[config.mk]
export PLATFORM = ihp-sg13g2
export DESIGN_NAME = pipe_stage_reg
export DESIGN_NICKNAME = d
export VERILOG_FILES = /design/src/rtl/pipe_stage_reg.sv
export SDC_FILE = /design/constraint.sdc
export NUM_CORES = 1
export LEC_CHECK = 0
export BUFFER_PORTS_ARGS = -buffer_cell sg13g2_buf_2
export CELL_PAD_IN_SITES_DETAIL_PLACEMENT = 0
export CELL_PAD_IN_SITES_GLOBAL_PLACEMENT = 1
export CORE_MARGIN = 20
export CORE_UTILIZATION = 33
export DETAILED_ROUTE_END_ITERATION = 12
export PLACE_DENSITY = 0.65
export SYNTH_ARGS = -nofsm -noshare
export SYNTH_HDL_FRONTEND = slang
export SYNTH_SLANG_ARGS = --single-unit
[constraint.sdc]
create_clock -name clk -period 2.5 [get_ports clk]
set_input_delay 0.5 -clock clk [delete_from_list [all_inputs] [get_ports clk]]
set_output_delay 0.5 -clock clk [all_outputs]
set_load 0.1 [all_outputs]
[src/rtl/pipe_stage_reg.sv]
// pipe_stage_reg: generic pipeline-stage register with a valid/ready handshake.
// It holds at most two entries: a main entry that drives the outputs, and a
// skid entry that absorbs the one extra accept possible after out_ready drops.
// The stage also supports a synchronous flush and keeps a saturating bubble count.
// The control field is masked to zero whenever the stage holds no valid entry,
// so a bubble can never trigger a register or memory write further down.
module pipe_stage_reg #(
  parameter int DATA_W = 32,
  parameter int CTRL_W = 16,
  parameter int CNT_W  = 16
) (
  input  logic              clk,
  input  logic              reset,
  input  logic              flush,
  input  logic              in_valid,
  output logic              in_ready,
  input  logic [DATA_W-1:0] in_data,
  input  logic [CTRL_W-1:0] in_ctrl,
  output logic              out_valid,
  input  logic              out_ready,
  output logic [DATA_W-1:0] out_data,
  output logic [CTRL_W-1:0] out_ctrl,
  output logic [CNT_W-1:0]  bubble_count
);

  localparam logic [CNT_W-1:0] cntMax = {CNT_W{1'b1}};

  logic              mainV;
  logic [DATA_W-1:0] mainD;
  logic [CTRL_W-1:0] mainC;
  logic              skidV;
  logic [DATA_W-1:0] skidD;
  logic [CTRL_W-1:0] skidC;
  logic [CNT_W-1:0]  bubbleCnt;
  logic              inFire;
  logic              outFire;

  // Handshake terms. in_ready comes straight from a flop, so it depends only
  // on whether the skid entry is occupied.
  always_comb begin
    in_ready  = !skidV;
    inFire    = in_valid && !skidV;
    outFire   = mainV && out_ready;
    out_valid = mainV;
    out_data  = mainD;
    out_ctrl  = mainV ? mainC : '0;
  end

  assign bubble_count = bubbleCnt;

  // Entry storage. A flush kills both entries and leaves the data untouched.
  // When main is free it refills from skid first, which keeps FIFO order.
  // An input accepted while main is stuck goes into skid.
  always_ff @(posedge clk or negedge reset) begin
    if (!reset) begin
      mainV <= 1'b0;
      mainD <= '0;
      mainC <= '0;
      skidV <= 1'b0;
      skidD <= '0;
      skidC <= '0;
    end else if (flush) begin
      mainV <= 1'b0;
      skidV <= 1'b0;
    end else if (!mainV || outFire) begin
      if (skidV) begin
        mainV <= 1'b1;
        mainD <= skidD;
        mainC <= skidC;
        skidV <= 1'b0;
      end else if (inFire) begin
        mainV <= 1'b1;
        mainD <= in_data;
        mainC <= in_ctrl;
      end else begin
        mainV <= 1'b0;
      end
    end else if (inFire) begin
      skidV <= 1'b1;
      skidD <= in_data;
      skidC <= in_ctrl;
    end
  end

  // Bubble counter. It counts edges where downstream was ready but nothing was
  // offered. Flush edges are not counted. The count saturates instead of wrapping.
  always_ff @(posedge clk or negedge reset) begin
    if (!reset) begin
      bubbleCnt <= '0;
    end else if (out_ready && !mainV && !flush && (bubbleCnt != cntMax)) begin
      bubbleCnt <= bubbleCnt + 1'b1;
    end
  end

endmodule

[ihp-sg13g2_excerpts/config.mk]
# From ihp-sg13g2/config.mk (excerpt)
# The design's config.mk overrides what is set with ?=.
export DONT_USE_CELLS += \
sg13g2_lgcp_1 \
sg13g2_sighold \
sg13g2_slgcp_1 \
sg13g2_dfrbp_2
export IO_PLACER_V ?= Metal2
export IO_PLACER_H ?= Metal3
export CORE_MARGIN ?= 17.5
export PLACE_DENSITY ?= 0.65
export MIN_ROUTING_LAYER    ?= Metal2
export MAX_ROUTING_LAYER    ?= Metal5
[ihp-sg13g2_excerpts/tech.lef]
# From ihp-sg13g2/lef/sg13g2_tech.lef (excerpt)
LAYER Metal2
  TYPE ROUTING ;
  DIRECTION VERTICAL ;
  PITCH 0.48 ;
  WIDTH 0.20 ;
END Metal2
LAYER Metal3
  TYPE ROUTING ;
  DIRECTION HORIZONTAL ;
  PITCH 0.42 ;
  WIDTH 0.20 ;
END Metal3
LAYER Metal4
  TYPE ROUTING ;
  DIRECTION VERTICAL ;
  PITCH 0.48 ;
  WIDTH 0.20 ;
END Metal4
LAYER Metal5
  TYPE ROUTING ;
  DIRECTION HORIZONTAL ;
  PITCH 0.42 ;
  WIDTH 0.20 ;
END Metal5
# From ihp-sg13g2/lef/sg13g2_stdcell.lef (excerpt)
SITE CoreSite
  CLASS CORE ;
  SIZE 0.48 BY 3.78 ;
END CoreSite
[ihp-sg13g2_excerpts/setRC.tcl]
# From ihp-sg13g2/setRC.tcl (excerpt)
# kohm/um and pF/um, for estimates until the routed wires are extracted.
set_layer_rc -layer Metal2 -resistance 2.53519E-03 -capacitance 1.69121E-04
set_layer_rc -layer Metal3 -resistance 1.54329E-03 -capacitance 1.82832E-04
set_layer_rc -layer Metal4 -resistance 6.31424E-04 -capacitance 1.66454E-04
set_layer_rc -layer Metal5 -resistance 6.84051E-04 -capacitance 8.57431E-05
set_wire_rc -signal -resistance 2.07259E-03 -capacitance 1.73072E-04
set_wire_rc -clock -resistance 2.48603E-03 -capacitance 1.44812E-04
[ihp-sg13g2_excerpts/cells.lib]
/* Excerpt of the cell library that the flow read, with its values unchanged. It holds, for a
   selection of cell families, the type with the most total area after synthesis of run 1. It also
   covers part of the worst setup path after layout of run 1. Some of that path's arcs have their
   delay table, with only the index points near the path's slews and loads. Other cells, attributes
   and tables are omitted. */
/* ihp-sg13g2/lib/sg13g2_stdcell_typ_1p20V_25C.lib */
library (sg13g2_stdcell_typ_1p20V_25C) {
  delay_model : table_lookup;
  capacitive_load_unit (1,pf);
  leakage_power_unit : "1pW";
  time_unit : "1ns";
  voltage_unit : "1V";
  nom_temperature : 25;
  nom_voltage : 1.2;
  operating_conditions (sg13g2_stdcell_typ_1p20V_25C) {
    process : 1;
    temperature : 25;
    voltage : 1.2;
  }
  lu_table_template (TIMING_DELAY_7x7ds1) {
    variable_1 : input_net_transition;
    variable_2 : total_output_net_capacitance;
  }
  cell (sg13g2_a21oi_1) {
    area : 9.072;
    cell_leakage_power : 114.477;
    pin (Y) {
      direction : "output";
      function : "!((A1*A2)+B1)";
    }
    pin (A1) {
      direction : "input";
      capacitance : 0.00301392;
    }
    pin (A2) {
      direction : "input";
      capacitance : 0.00304949;
    }
    pin (B1) {
      direction : "input";
      capacitance : 0.00287829;
    }
  }
  cell (sg13g2_and2_1) {
    area : 9.072;
    cell_leakage_power : 137.61;
    pin (X) {
      direction : "output";
      function : "(A*B)";
      timing () {
        related_pin : "A";
        timing_sense : positive_unate;
        timing_type : combinational;
        cell_rise (TIMING_DELAY_7x7ds1) {
          index_1 ("0.0186, 0.0966, 0.174");
          index_2 ("0.001, 0.0234");
          values ( \
            "0.0662975, 0.135082", \
            "0.0984872, 0.168245", \
            "0.119611, 0.190195" \
          );
        }
      }
    }
    pin (A) {
      direction : "input";
      capacitance : 0.00254256;
    }
    pin (B) {
      direction : "input";
      capacitance : 0.00253612;
    }
  }
  cell (sg13g2_buf_1) {
    area : 7.2576;
    pin (X) {
      direction : "output";
      function : "A";
      timing () {
        related_pin : "A";
        timing_sense : positive_unate;
        timing_type : combinational;
        cell_rise (TIMING_DELAY_7x7ds1) {
          index_1 ("0.0966, 0.174");
          index_2 ("0.001, 0.0234, 0.039, 0.0648");
          values ( \
            "0.0829743, 0.149228, 0.192875, 0.26469", \
            "0.103788, 0.170779, 0.214343, 0.286279" \
          );
        }
      }
    }
    pin (A) {
      direction : "input";
      capacitance : 0.00226339;
    }
  }
  cell (sg13g2_buf_2) {
    area : 9.072;
    pin (X) {
      direction : "output";
      function : "A";
      timing () {
        related_pin : "A";
        timing_sense : positive_unate;
        timing_type : combinational;
        cell_rise (TIMING_DELAY_7x7ds1) {
          index_1 ("0.0186, 0.0966");
          index_2 ("0.078, 0.1296");
          values ( \
            "0.169967, 0.241918", \
            "0.20844, 0.280341" \
          );
        }
      }
    }
    pin (A) {
      direction : "input";
      capacitance : 0.00261926;
    }
  }
  cell (sg13g2_dfrbpq_1) {
    area : 48.9888;
    cell_leakage_power : 510.516;
    pin (Q) {
      direction : "output";
      function : "IQ";
      timing () {
        related_pin : "CLK";
        timing_sense : non_unate;
        timing_type : rising_edge;
        cell_rise (TIMING_DELAY_7x7ds1) {
          index_1 ("0.0186, 0.0966, 0.174");
          index_2 ("0.0234, 0.039, 0.0648");
          values ( \
            "0.221556, 0.264872, 0.336742", \
            "0.259702, 0.303134, 0.374646", \
            "0.28525, 0.328671, 0.400172" \
          );
        }
      }
    }
    pin (CLK) {
      direction : "input";
      capacitance : 0.00276968;
    }
    pin (D) {
      direction : "input";
      capacitance : 0.00141962;
    }
    pin (RESET_B) {
      direction : "input";
      capacitance : 0.00508666;
    }
    ff (IQ,IQN) {
      clear : "RESET_B'";
      clocked_on : "CLK";
      next_state : "D";
    }
  }
  cell (sg13g2_mux2_1) {
    area : 18.144;
    cell_leakage_power : 246.339;
    pin (X) {
      direction : "output";
      function : "(!S*A0)+(S*A1)";
    }
    pin (A0) {
      direction : "input";
      capacitance : 0.00278055;
    }
    pin (A1) {
      direction : "input";
      capacitance : 0.00288461;
    }
    pin (S) {
      direction : "input";
      capacitance : 0.00505031;
    }
  }
}
After elaboration in Yosys (flattened, before gate mapping) --
Index checks and enable logic that the tools add are counted.
Cells by class: add/sub/neg operators 1, muxes and demuxes 12, reductions and logical operators 14, bitwise logic cells 2, equal/unequal tests 1
Operators by type and width (number):
- $mux W32 | 2
- $mux W16 | 3
- $add A16 B1 Y16 const B | 1
- $ne A16 B16 Y1 const B | 1
- $mux W1 | 7
- $reduce_and A3 Y1 | 2
- $logic_and A1 B1 Y1 | 5
- $reduce_bool A2 Y1 | 2
- $logic_not A1 Y1 | 3
- $reduce_bool A3 Y1 | 1
- $not A1 Y1 | 2
- $logic_or A1 B1 Y1 | 1
Word-level totals: word-level logic and storage cells 37, input port bits 53, output and inout port bits 66, flip-flop bits (word level) 114

Longest topological paths before layout --
Gate-level depths: netlist of run 1.
depth after elaboration 6, depth in mapped cells 7, mapped depth without buffers 4

Worst setup path after synthesis of run 1 --
No wires, ideal clock.
path kind reg2out, start point register mainV (netlist: out_valid), end point output out_ctrl[10], path slack 0.768 ns, path buffers 2, data required time 2.000 ns, stages on the path, launching flop included 4, arrival time 1.232 ns, cells stage by stage dfrbpq_1 buf_1 buf_1 and2_1
Between the ends: word-level cells in the longest chain between the ends 1
RTL lines:
- start, declared | line 28 | logic mainV;
- start signal, assigned | line 56 | mainV <= 1'b0;
- start signal, assigned | line 63 | mainV <= 1'b0;
- start signal, assigned | line 67 | mainV <= 1'b1;
- $mux W16 | line 46 | out_ctrl = mainV ? mainC : '0;
- end, declared | line 22 | output logic [CTRL_W-1:0] out_ctrl,
No other way between the ends.

Worst setup path in the final report of run 1 --
start point register mainV (netlist: out_valid), end point output out_ctrl[7]
Same word-level chain as after synthesis.

Use of the excerpt's cells after synthesis of run 1 --
Instances and area:
- dfrbpq_1 | number 114, total area 5584.7 um^2
- a21oi_1 | number 107, total area 970.7 um^2
- mux2_1 | number 49, total area 889.1 um^2
- and2_1 | number 65, total area 589.7 um^2
- buf_1 | number 23, total area 166.9 um^2
- buf_2 | number 4, total area 36.3 um^2
- other types (17) | number 106, total area 972.5 um^2
- total | number 468, total area 9209.9 um^2

Worst setup path after layout of run 1, arc by arc --
Loads are pin plus wire capacitance. Wire resistance can move a delay away from a plain table lookup.
Start of the path: path kind reg2out, clock arrival at the launching flip-flop 0.3682 ns
Arcs:
- dfrbpq_1 | timing arc CLK to Q, transitions rise to rise, wire delay to the input 0.0000 ns, input transition 0.0227 ns, load capacitance 0.0410 pF, arc delay 0.2716 ns, arrival at the output 0.6397 ns
- buf_1 | timing arc A to X, transitions rise to rise, wire delay to the input 0.0002 ns, input transition 0.1710 ns, load capacitance 0.0352 pF, arc delay 0.2023 ns, arrival at the output 0.8422 ns
- buf_1 | timing arc A to X, transitions rise to rise, wire delay to the input 0.0011 ns, input transition 0.1494 ns, load capacitance 0.0203 pF, arc delay 0.1546 ns, arrival at the output 0.9979 ns
- and2_1 | timing arc A to X, transitions rise to rise, wire delay to the input 0.0002 ns, input transition 0.0913 ns, load capacitance 0.0053 pF, arc delay 0.1098 ns, arrival at the output 1.1078 ns
- buf_2 | timing arc A to X, transitions rise to rise, wire delay to the input 0.0001 ns, input transition 0.0364 ns, load capacitance 0.1036 pF, arc delay 0.2133 ns, arrival at the output 1.3212 ns
End of the path: arrival time 1.3228 ns, data required time 2.0000 ns, path slack 0.6772 ns

==> results.py, run 1 <==
metrics = {
    "timing": {
        "tightest_slew_ns": 0.470,
        "maxSlewHeadroom": 0.812,
        "min_period_ns": 1.82,
        "fin_tns_setup_ns": 0,
        "fin_skew_ns": 0.0138,
        "drv_fanout": 1,
        "drv_slew": 0,
        "rsz0062_at_grt": "false",
        "finalCritPeriodShare": 0.729,
        "setup_ws_ns": 0.677,
        "setup_viol": 0,
        "hold_viol": 0,
        "fmax_mhz": 549,
    },
    "floorplan": {
        "die_y_um": 207,
        "core_region_area_um2": 27100,
        "die_x_um": 207,
        "die_area_um2": 42900,
        "taps": 0,
        "io_pins": 119,
        "start_util": 0.340,
        "rows": 43,
    },
    "clock_tree": {
        "cts_max_path_buffers": 3,
        "numCtsBuffers": 49,
        "cts_tree": "done",
        "worstSkewPairLatency_ns": 0.37,
        "clock_sinks": 114,
        "clockRootBuffer": "buf_8",
        "cts.repair.resized": 0,
        "htree_levels": 5,
        "cts_hold_buf": 0,
        "postCtsSetupBuffers": 0,
        "clk_pin_slew_ns": 0.02,
    },
    "route": {
        "vias": 3907,
        "routed_wl_mm": 19.3,
        "drc_errors": 0,
        "antenna_left": 0,
        "drt-vias-per-instance": 5.76,
        "drt_iter0_drc": 125,
        "drtPass1Iterations": 4,
        "routedWlPerCell_um": 28.4,
    },
    "yosys": {
        "postSynthCellCount": 468,
        "yosysMostFrequentCell": "dfrbpq_1",
        "synth-main-ff-cell": "dfrbpq_1",
        "syn_area_um2": 9210,
        "synthTopCellsByArea": "dfrbpq_1 61%, a21oi_1 11%, mux2_1 9.7%",
        "yosys.area.top_type": "dfrbpq_1",
        "seq_area_frac_synth": 0.606,
        "yosys-top-cells-count": "114 x dfrbpq_1, 107 x a21oi_1, 65 x and2_1",
        "ys_seq_elements": 114,
        "yosys_warnings": 1,
        "synth.distinct_cells": 23,
        "synth_fp_nets": 521,
        "avgSynthCellArea_um2": 19.7,
        "synth.top_cell.area_share": 0.606,
    },
    "pwr": {
        "power_w": 0.00681,
        "vdd_drop_max_mv": 7.14,
        "leakage_nw": 1020,
        "power_density_nw_per_um2": 564,
    },
    "global_routing": {
        "antenna_found_initial": 0,
        "grt_max_degree": 17,
        "grt.total_usage": 0.0618,
        "overflow": 0,
        "grt_pass1_wl_mm": 29.7,
        "grt_pass1_vias": 4367,
    },
    "finish": {
        "fin_nets": 719,
        "area.growth.synth_to_final_pct": 31.1,
        "utilization": 0.446,
        "antenna_cells": 0,
        "nFillCells": 1628,
        "drive_gt1_frac": 0.265,
    },
    "critical_path": {
        "startpoint_type": "register",
        "cp_max_fo": 8,
        "rrSetupSlack_ns": 1.06,
        "critical_path_required_ns": 2.00,
        "r2r-end": "mainC[10]$_DFFE_PN0P_",
        "reg2reg_depth": 6,
        "worstSetupEndpointType": "primary output",
        "r2r_start": "skidV$_DFFE_PN0P_",
        "cp.arrival_ns": 1.32,
        "worstSetupPathType": "reg -> out",
    },
    "placement": {
        "io_buffer_count": 118,
        "place_congestion": 0.522,
        "dp_slack_ns": 0.768,
        "dp_hpwl_mm": 14.9,
    },
    "hold_path": {
        "hold_depth": 2,
        "hold_start": "out_data[24]$_DFFE_PN0P_",
        "hold_path.class": "reg -> reg",
        "hold_path_end": "out_data[24]$_DFFE_PN0P_",
    },
    "job": {
        "cap_violations": 0,
    },
    "status": {
        "outcome": "complete, but fails checks",
        "violations": "max-fanout violations",
    },
}
## state kept, by name, indices dropped and copies added (netlist names)
name	cells
skidV	1
skidD	32
out_data	32
skidC	16
out_valid	1
mainC	16
bubble_count	16
## report_power, final
| part | internal (W) | switching [W] |
|---|---|---|
| registers | 0.00293 | 0.000151 |
| clock network | 0.00191 | 0.000738 |
| logic | 0.000294 | 0.000792 |
| total | 0.00513 | 0.00168 |
## worst max-delay path, stage by stage (launching register included)
cell and delay (ns):
dfrbpq_1 0.27, buf_1 0.20, buf_1 0.15, and2_1 0.11, buf_2 0.21
## cell usage in the layout, fill, tap and decap left out, drive strengths merged, types with 4 or more instances in the layout
master,instances
nor3,4
nand3,6
nand4,6
nor2,54
buf,227
and2,66
dfrbpq,114
xnor2,4
nand2,4
inv,20
mux2,49
a21oi,107
## worst max-delay path by stage
| stage | from | endpoint | slack [ns] |
|---|---|---|---|
| global placement | out_ready | skidC[5]$_DFFE_PN0P_ | 0.87 |
| global route | out_valid$_DFFE_PN0P_ | out_ctrl[8] | 0.50 |
| detailed placement | out_ready | mainC[10]$_DFFE_PN0P_ | 0.77 |
| floorplan | out_valid$_DFFE_PN0P_ | out_ctrl[10] | 0.77 |
| finish | out_valid$_DFFE_PN0P_ | out_ctrl[7] | 0.68 |
| CTS | out_valid$_DFFE_PN0P_ | out_ctrl[7] | 0.61 |
## logic make-up (layout without fill, tap and decap cells)
| kind of cell | Yosys count | in the layout | share of synthesized area |
|---|---|---|---|
| flops | 114 | 114 | 0.606 |
| compound gates | 108 | 108 | 0.107 |
| buf+inv | 37 | 247 | 0.0319 |
| simple gates | 153 | 153 | 0.147 |
| mux | 49 | 49 | 0.0965 |
| xor+xnor | 7 | 7 | 0.0110 |
## layout make-up
| cell class | count | area [µm²] | share of cell area |
|---|---|---|---|
| inverter | 6 | 32.7 | 0.00270 |
| clock buffer | 49 | 1500 | 0.125 |
| sequential | 114 | 5580 | 0.462 |
| timing repair buffer | 178 | 1550 | 0.128 |
| clock inverter | 14 | 76.2 | 0.00631 |
| multi-input combinational | 317 | 3330 | 0.276 |
## layer usage
layer | routed length [µm] | part of all wire | global-route usage | vias up
Metal4 | 49 | 0.0025 | 0 | 0
Metal2 | 9900 | 0.51 | 0.142 | 1781
Metal5 | 0 | 0 | 0 | -
Metal3 | 9320 | 0.48 | 0.108 | 14
Metal1 | - | - | - | 2112
## stage by stage
stage	hold WS [ns]	instance area [µm²]	instances
floorplan	0.280	9210	468
global placement	0.292	10500	615
detailed placement	0.292	10500	615
CTS	0.285	12100	678
global route	0.232	12100	678
finish	0.298	12100	678
No activity file was read; power rests on OpenSTA's default activity.
==> inputs of run 2 (changes only) <==
==> constraint.sdc (replaced) <==
create_clock -name clk -period 1.8 [get_ports clk]
set_input_delay 0.36 -clock clk [delete_from_list [all_inputs] [get_ports clk]]
set_output_delay 0.36 -clock clk [all_outputs]
set_load 0.1 [all_outputs]
==> results.py, run 2 (synthesis gave the netlist of run 1 again) <==
metrics = {
    "floorplan": {
        "start_util": 0.340,
        "die_y_um": 207,
        "taps": 0,
        "core_region_area_um2": 27100,
        "io_pins": 119,
        "die_area_um2": 42900,
        "die_x_um": 207,
        "rows": 43,
    },
    "finish": {
        "layout_common_cells": "125 x buf_2, 113 x dfrbpq_1, 107 x a21oi_1",
        "final_cells": 684,
        "drive_gt1_frac": 0.269,
        "fin_area_um2": 12200,
        "fin_nets": 725,
        "nFillCells": 1607,
        "antenna_cells": 0,
        "area.growth.synth_to_final_pct": 32.1,
        "final_common_cell": "buf_2",
    },
    "global_routing": {
        "grt.total_usage": 0.0611,
        "grt_max_degree": 17,
        "antenna_found_initial": 0,
        "grt_pass1_vias": 4357,
        "grt_pass1_wl_mm": 29.3,
        "overflow": 0,
    },
    "clock_tree": {
        "cts_tree": "done",
        "clockRootBuffer": "buf_8",
        "cts_max_path_buffers": 3,
        "clock_sinks": 114,
        "postCtsSetupBuffers": 0,
        "cts.repair.resized": 0,
        "clk_pin_slew_ns": 0.03,
        "htree_levels": 5,
        "numCtsBuffers": 49,
        "worstSkewPairLatency_ns": 0.37,
        "cts_hold_buf": 0,
    },
    "critical_path": {
        "critical_path_required_ns": 1.44,
        "cp_common_cell": "buf_2",
        "startpoint_type": "register",
        "slowest_stage": "dfrbpq_2",
        "cp_max_fo": 8,
        "critical_path.max_stage_delay_ns": 0.24,
        "cp.arrival_ns": 1.24,
        "worstSetupEndpointType": "primary output",
        "worstSetupPathType": "reg -> out",
        "crit_chain": "buf_2, buf_1, and2_1, buf_2",
    },
    "placement": {
        "place_congestion": 0.521,
        "postPlaceCellArea_um2": 10600,
        "io_buffer_count": 118,
        "post-place-cells": 621,
        "dp_hpwl_mm": 14.7,
    },
    "pwr": {
        "power_density_nw_per_um2": 779,
        "power_w": 0.00948,
        "vdd_drop_max_mv": 7.50,
        "leakage_nw": 1020,
    },
    "route": {
        "drtPass1Iterations": 4,
        "drt_iter0_drc": 129,
        "routedWlPerCell_um": 27.9,
        "drt-vias-per-instance": 5.64,
        "routed_wl_mm": 19.1,
        "drc_errors": 0,
        "antenna_left": 0,
        "vias": 3861,
    },
    "timing": {
        "fmax_mhz": 625,
        "setup_viol": 0,
        "min_period_ns": 1.60,
        "rsz0062_at_grt": "false",
        "drv_slew": 0,
        "fin_skew_ns": 0.00655,
        "maxSlewHeadroom": 0.879,
        "tightest_slew_ns": 0.304,
        "finalCritPeriodShare": 0.888,
        "drv_fanout": 1,
        "hold_viol": 0,
        "fin_tns_setup_ns": 0,
    },
    "status": {
        "violations": "max-fanout violations",
        "outcome": "complete, but fails checks",
    },
    "hold_path": {
        "hold_path.class": "in -> reg",
    },
    "job": {
        "cap_violations": 0,
    },
}
run 2: power by group:
part	internal, W	switching, W
clock	0.00265	0.00103
sequential	0.00407	0.000213
combinational	0.000414	0.00110
total	0.00713	0.00235
run 2: layout make-up:
| cell class | instances | area (µm²) | area share |
|---|---|---|---|
| clock buffer | 49 | 1500 | 0.124 |
| clock inverter | 14 | 76.2 | 0.00626 |
| inverter | 6 | 32.7 | 0.00268 |
| multi-input combinational | 317 | 3330 | 0.274 |
| sequential | 114 | 5590 | 0.459 |
| timing repair buffer | 184 | 1630 | 0.134 |
run 2: worst max-delay path, delay by kind of cell, from the launching register on:
kind	cells	cell delay [ns]
simple gates	1	0.11
buf+inv	3	0.51
flops	1	0.24
run 2: per-layer routing:
metal   wire length [µm]  global-route usage  vias up
Metal5                 0                   0        -
Metal4                42                   0        0
Metal3              9300               0.107       19
Metal2              9730               0.140     1719
Metal1                 -                   -     2123
run 2: metrics by stage:
stage          hold WS [ns]  setup WS, ns  utilization
6_report              0.166         0.201        0.449
3_3_place_gp          0.290         0.357        0.391
4_1_cts               0.140        0.0616        0.449
3_5_place_dp          0.293         0.350        0.391
2_1_floorplan         0.280         0.208            -
5_1_grt               0.144        0.0966        0.449
run 2: final timing paths:
check                      cells after the start                  start               endpoint  slack [ns]
setup / recovery                               4  out_valid$_DFFE_PN0P_           out_ctrl[10]        0.20
hold / removal                                 2                  flush  out_valid$_DFFE_PN0P_        0.17
max in group asynchronous                      3                  reset   skidC[0]$_DFFE_PN0P_        1.02
min in group asynchronous                      1                  reset  skidD[20]$_DFFE_PN0P_        0.26
setup reg to reg                               5      skidV$_DFFE_PN0P_   skidD[4]$_DFFE_PN0P_        0.56
hold reg to reg                                2  mainC[13]$_DFFE_PN0P_  mainC[13]$_DFFE_PN0P_        0.30
==> inputs of run 3 (changes only) <==
--- a/config.mk
+++ b/config.mk
@@ -11,7 +11,7 @@
 export CORE_MARGIN = 20
 export CORE_UTILIZATION = 33
 export DETAILED_ROUTE_END_ITERATION = 12
-export PLACE_DENSITY = 0.65
+export PLACE_DENSITY = 0.63
 export SYNTH_ARGS = -nofsm -noshare
 export SYNTH_HDL_FRONTEND = slang
 export SYNTH_SLANG_ARGS = --single-unit
==> results.py, run 3 (synthesis gave the netlist of run 1 again) <==
metrics = {
    "floorplan": {
        "core_region_area_um2": 27100,
        "die_x_um": 207,
        "start_util": 0.340,
        "io_pins": 119,
        "die_y_um": 207,
        "die_area_um2": 42900,
        "taps": 0,
        "rows": 43,
    },
    "clock_tree": {
        "postCtsSetupBuffers": 0,
        "cts_max_path_buffers": 3,
        "cts_tree": "done",
        "clock_sinks": 114,
        "clk_pin_slew_ns": 0.02,
        "cts.repair.resized": 0,
        "numCtsBuffers": 49,
        "clockRootBuffer": "buf_8",
        "cts_hold_buf": 0,
        "htree_levels": 5,
        "worstSkewPairLatency_ns": 0.37,
    },
    "timing": {
        "min_period_ns": 1.63,
        "drv_fanout": 1,
        "rsz0062_at_grt": "false",
        "maxSlewHeadroom": 0.883,
        "finalCritPeriodShare": 0.904,
        "setup_viol": 0,
        "fmax_mhz": 614,
        "tightest_slew_ns": 0.292,
        "setup_ws_ns": 0.172,
        "fin_tns_setup_ns": 0,
        "whs_ns": 0.155,
        "drv_slew": 0,
        "fin_skew_ns": 0.00674,
        "hold_viol": 0,
    },
    "status": {
        "outcome": "complete, but fails checks",
        "violations": "max-fanout violations",
    },
    "route": {
        "drt_iter0_drc": 101,
        "drc_errors": 0,
        "wl_metal2_mm": 9.69,
        "antenna_left": 0,
        "route.metal4.wl_um": 34,
        "wl_metal3_mm": 9.28,
        "routedWlPerCell_um": 27.5,
        "vias": 3846,
        "drtPass1Iterations": 4,
        "drt-vias-per-instance": 5.57,
        "routed_wl_mm": 19.0,
    },
    "finish": {
        "layout_common_cells": "132 x buf_2, 114 x dfrbpq_1, 107 x a21oi_1",
        "antenna_cells": 0,
        "fin_nets": 731,
        "drive_gt1_frac": 0.272,
        "utilization": 0.451,
        "final_cells": 690,
        "nFillCells": 1630,
        "final_common_cell": "buf_2",
        "area.growth.synth_to_final_pct": 32.6,
    },
    "critical_path": {
        "worstSetupEndpointType": "primary output",
        "cp.arrival_ns": 1.27,
        "worstSetupPathType": "reg -> out",
        "startpoint_type": "register",
        "critical_path_required_ns": 1.44,
        "cp_max_fo": 8,
        "reg2reg_depth": 8,
    },
    "placement": {
        "dp_hpwl_mm": 14.6,
        "place_congestion": 0.529,
        "io_buffer_count": 118,
        "dp_slack_ns": 0.290,
        "post-place-cells": 627,
    },
    "global_routing": {
        "grt.total_usage": 0.0604,
        "grt_pass1_wl_mm": 29.0,
        "antenna_found_initial": 0,
        "grt_pass1_vias": 4352,
        "grt_max_degree": 17,
        "overflow": 0,
    },
    "hold_path": {
        "hold_path.class": "in -> reg",
        "hold_depth": 2,
    },
    "pwr": {
        "power_density_nw_per_um2": 774,
        "leakage_nw": 1010,
        "vdd_drop_max_mv": 5.20,
    },
    "job": {
        "cap_violations": 0,
    },
}
==> run 3: layout make-up <==
class / count / area [µm²] / share of cell area
clock buffer: 49 / 1500 / 0.123
multi-input combinational: 317 / 3330 / 0.273
sequential: 114 / 5580 / 0.457
timing repair buffer: 190 / 1680 / 0.138
clock inverter: 14 / 76.2 / 0.00624
inverter: 6 / 32.7 / 0.00267
==> run 3: critical path: stages, from the launching register on <==
cell      delay, ns
dfrbpq_1       0.26
buf_2          0.18
buf_2          0.14
and2_1         0.11
buf_2          0.22
==> run 3: worst paths after layout <==
check	start	end	slack, ns
setup / recovery	out_valid$_DFFE_PN0P_	out_ctrl[3]	0.17
hold / removal	flush	out_valid$_DFFE_PN0P_	0.15
setup reg to reg	skidV$_DFFE_PN0P_	out_data[18]$_DFFE_PN0P_	0.41
hold reg to reg	mainC[13]$_DFFE_PN0P_	mainC[13]$_DFFE_PN0P_	0.30
max in group asynchronous	reset	bubble_count[9]$_DFFE_PN0P_	1.03
min in group asynchronous	reset	skidD[14]$_DFFE_PN0P_	0.23
==> run 3: metrics by stage <==
step / cell area, µm² / power [W]
CTS: 12200 / 0.00952
floorplan: 9210 / 0.00540
finish: 12200 / 0.00945
global placement: 10600 / 0.00580
detailed placement: 10600 / 0.00582
global route: 12200 / 0.00977
==> run 3: power breakdown <==
group,switching (W),internal [W]
Clock,0.00101,0.00265
Combinational,0.00110,0.000415
Sequential,0.000206,0.00407
Total,0.00231,0.00713
==> run 3: layer usage <==
layer	share of wire	vias to the layer above	global-route usage
Metal1	-	2135	-
Metal3	0.49	12	0.108
Metal5	0	-	0
Metal2	0.51	1699	0.137
Metal4	0.0018	0	0
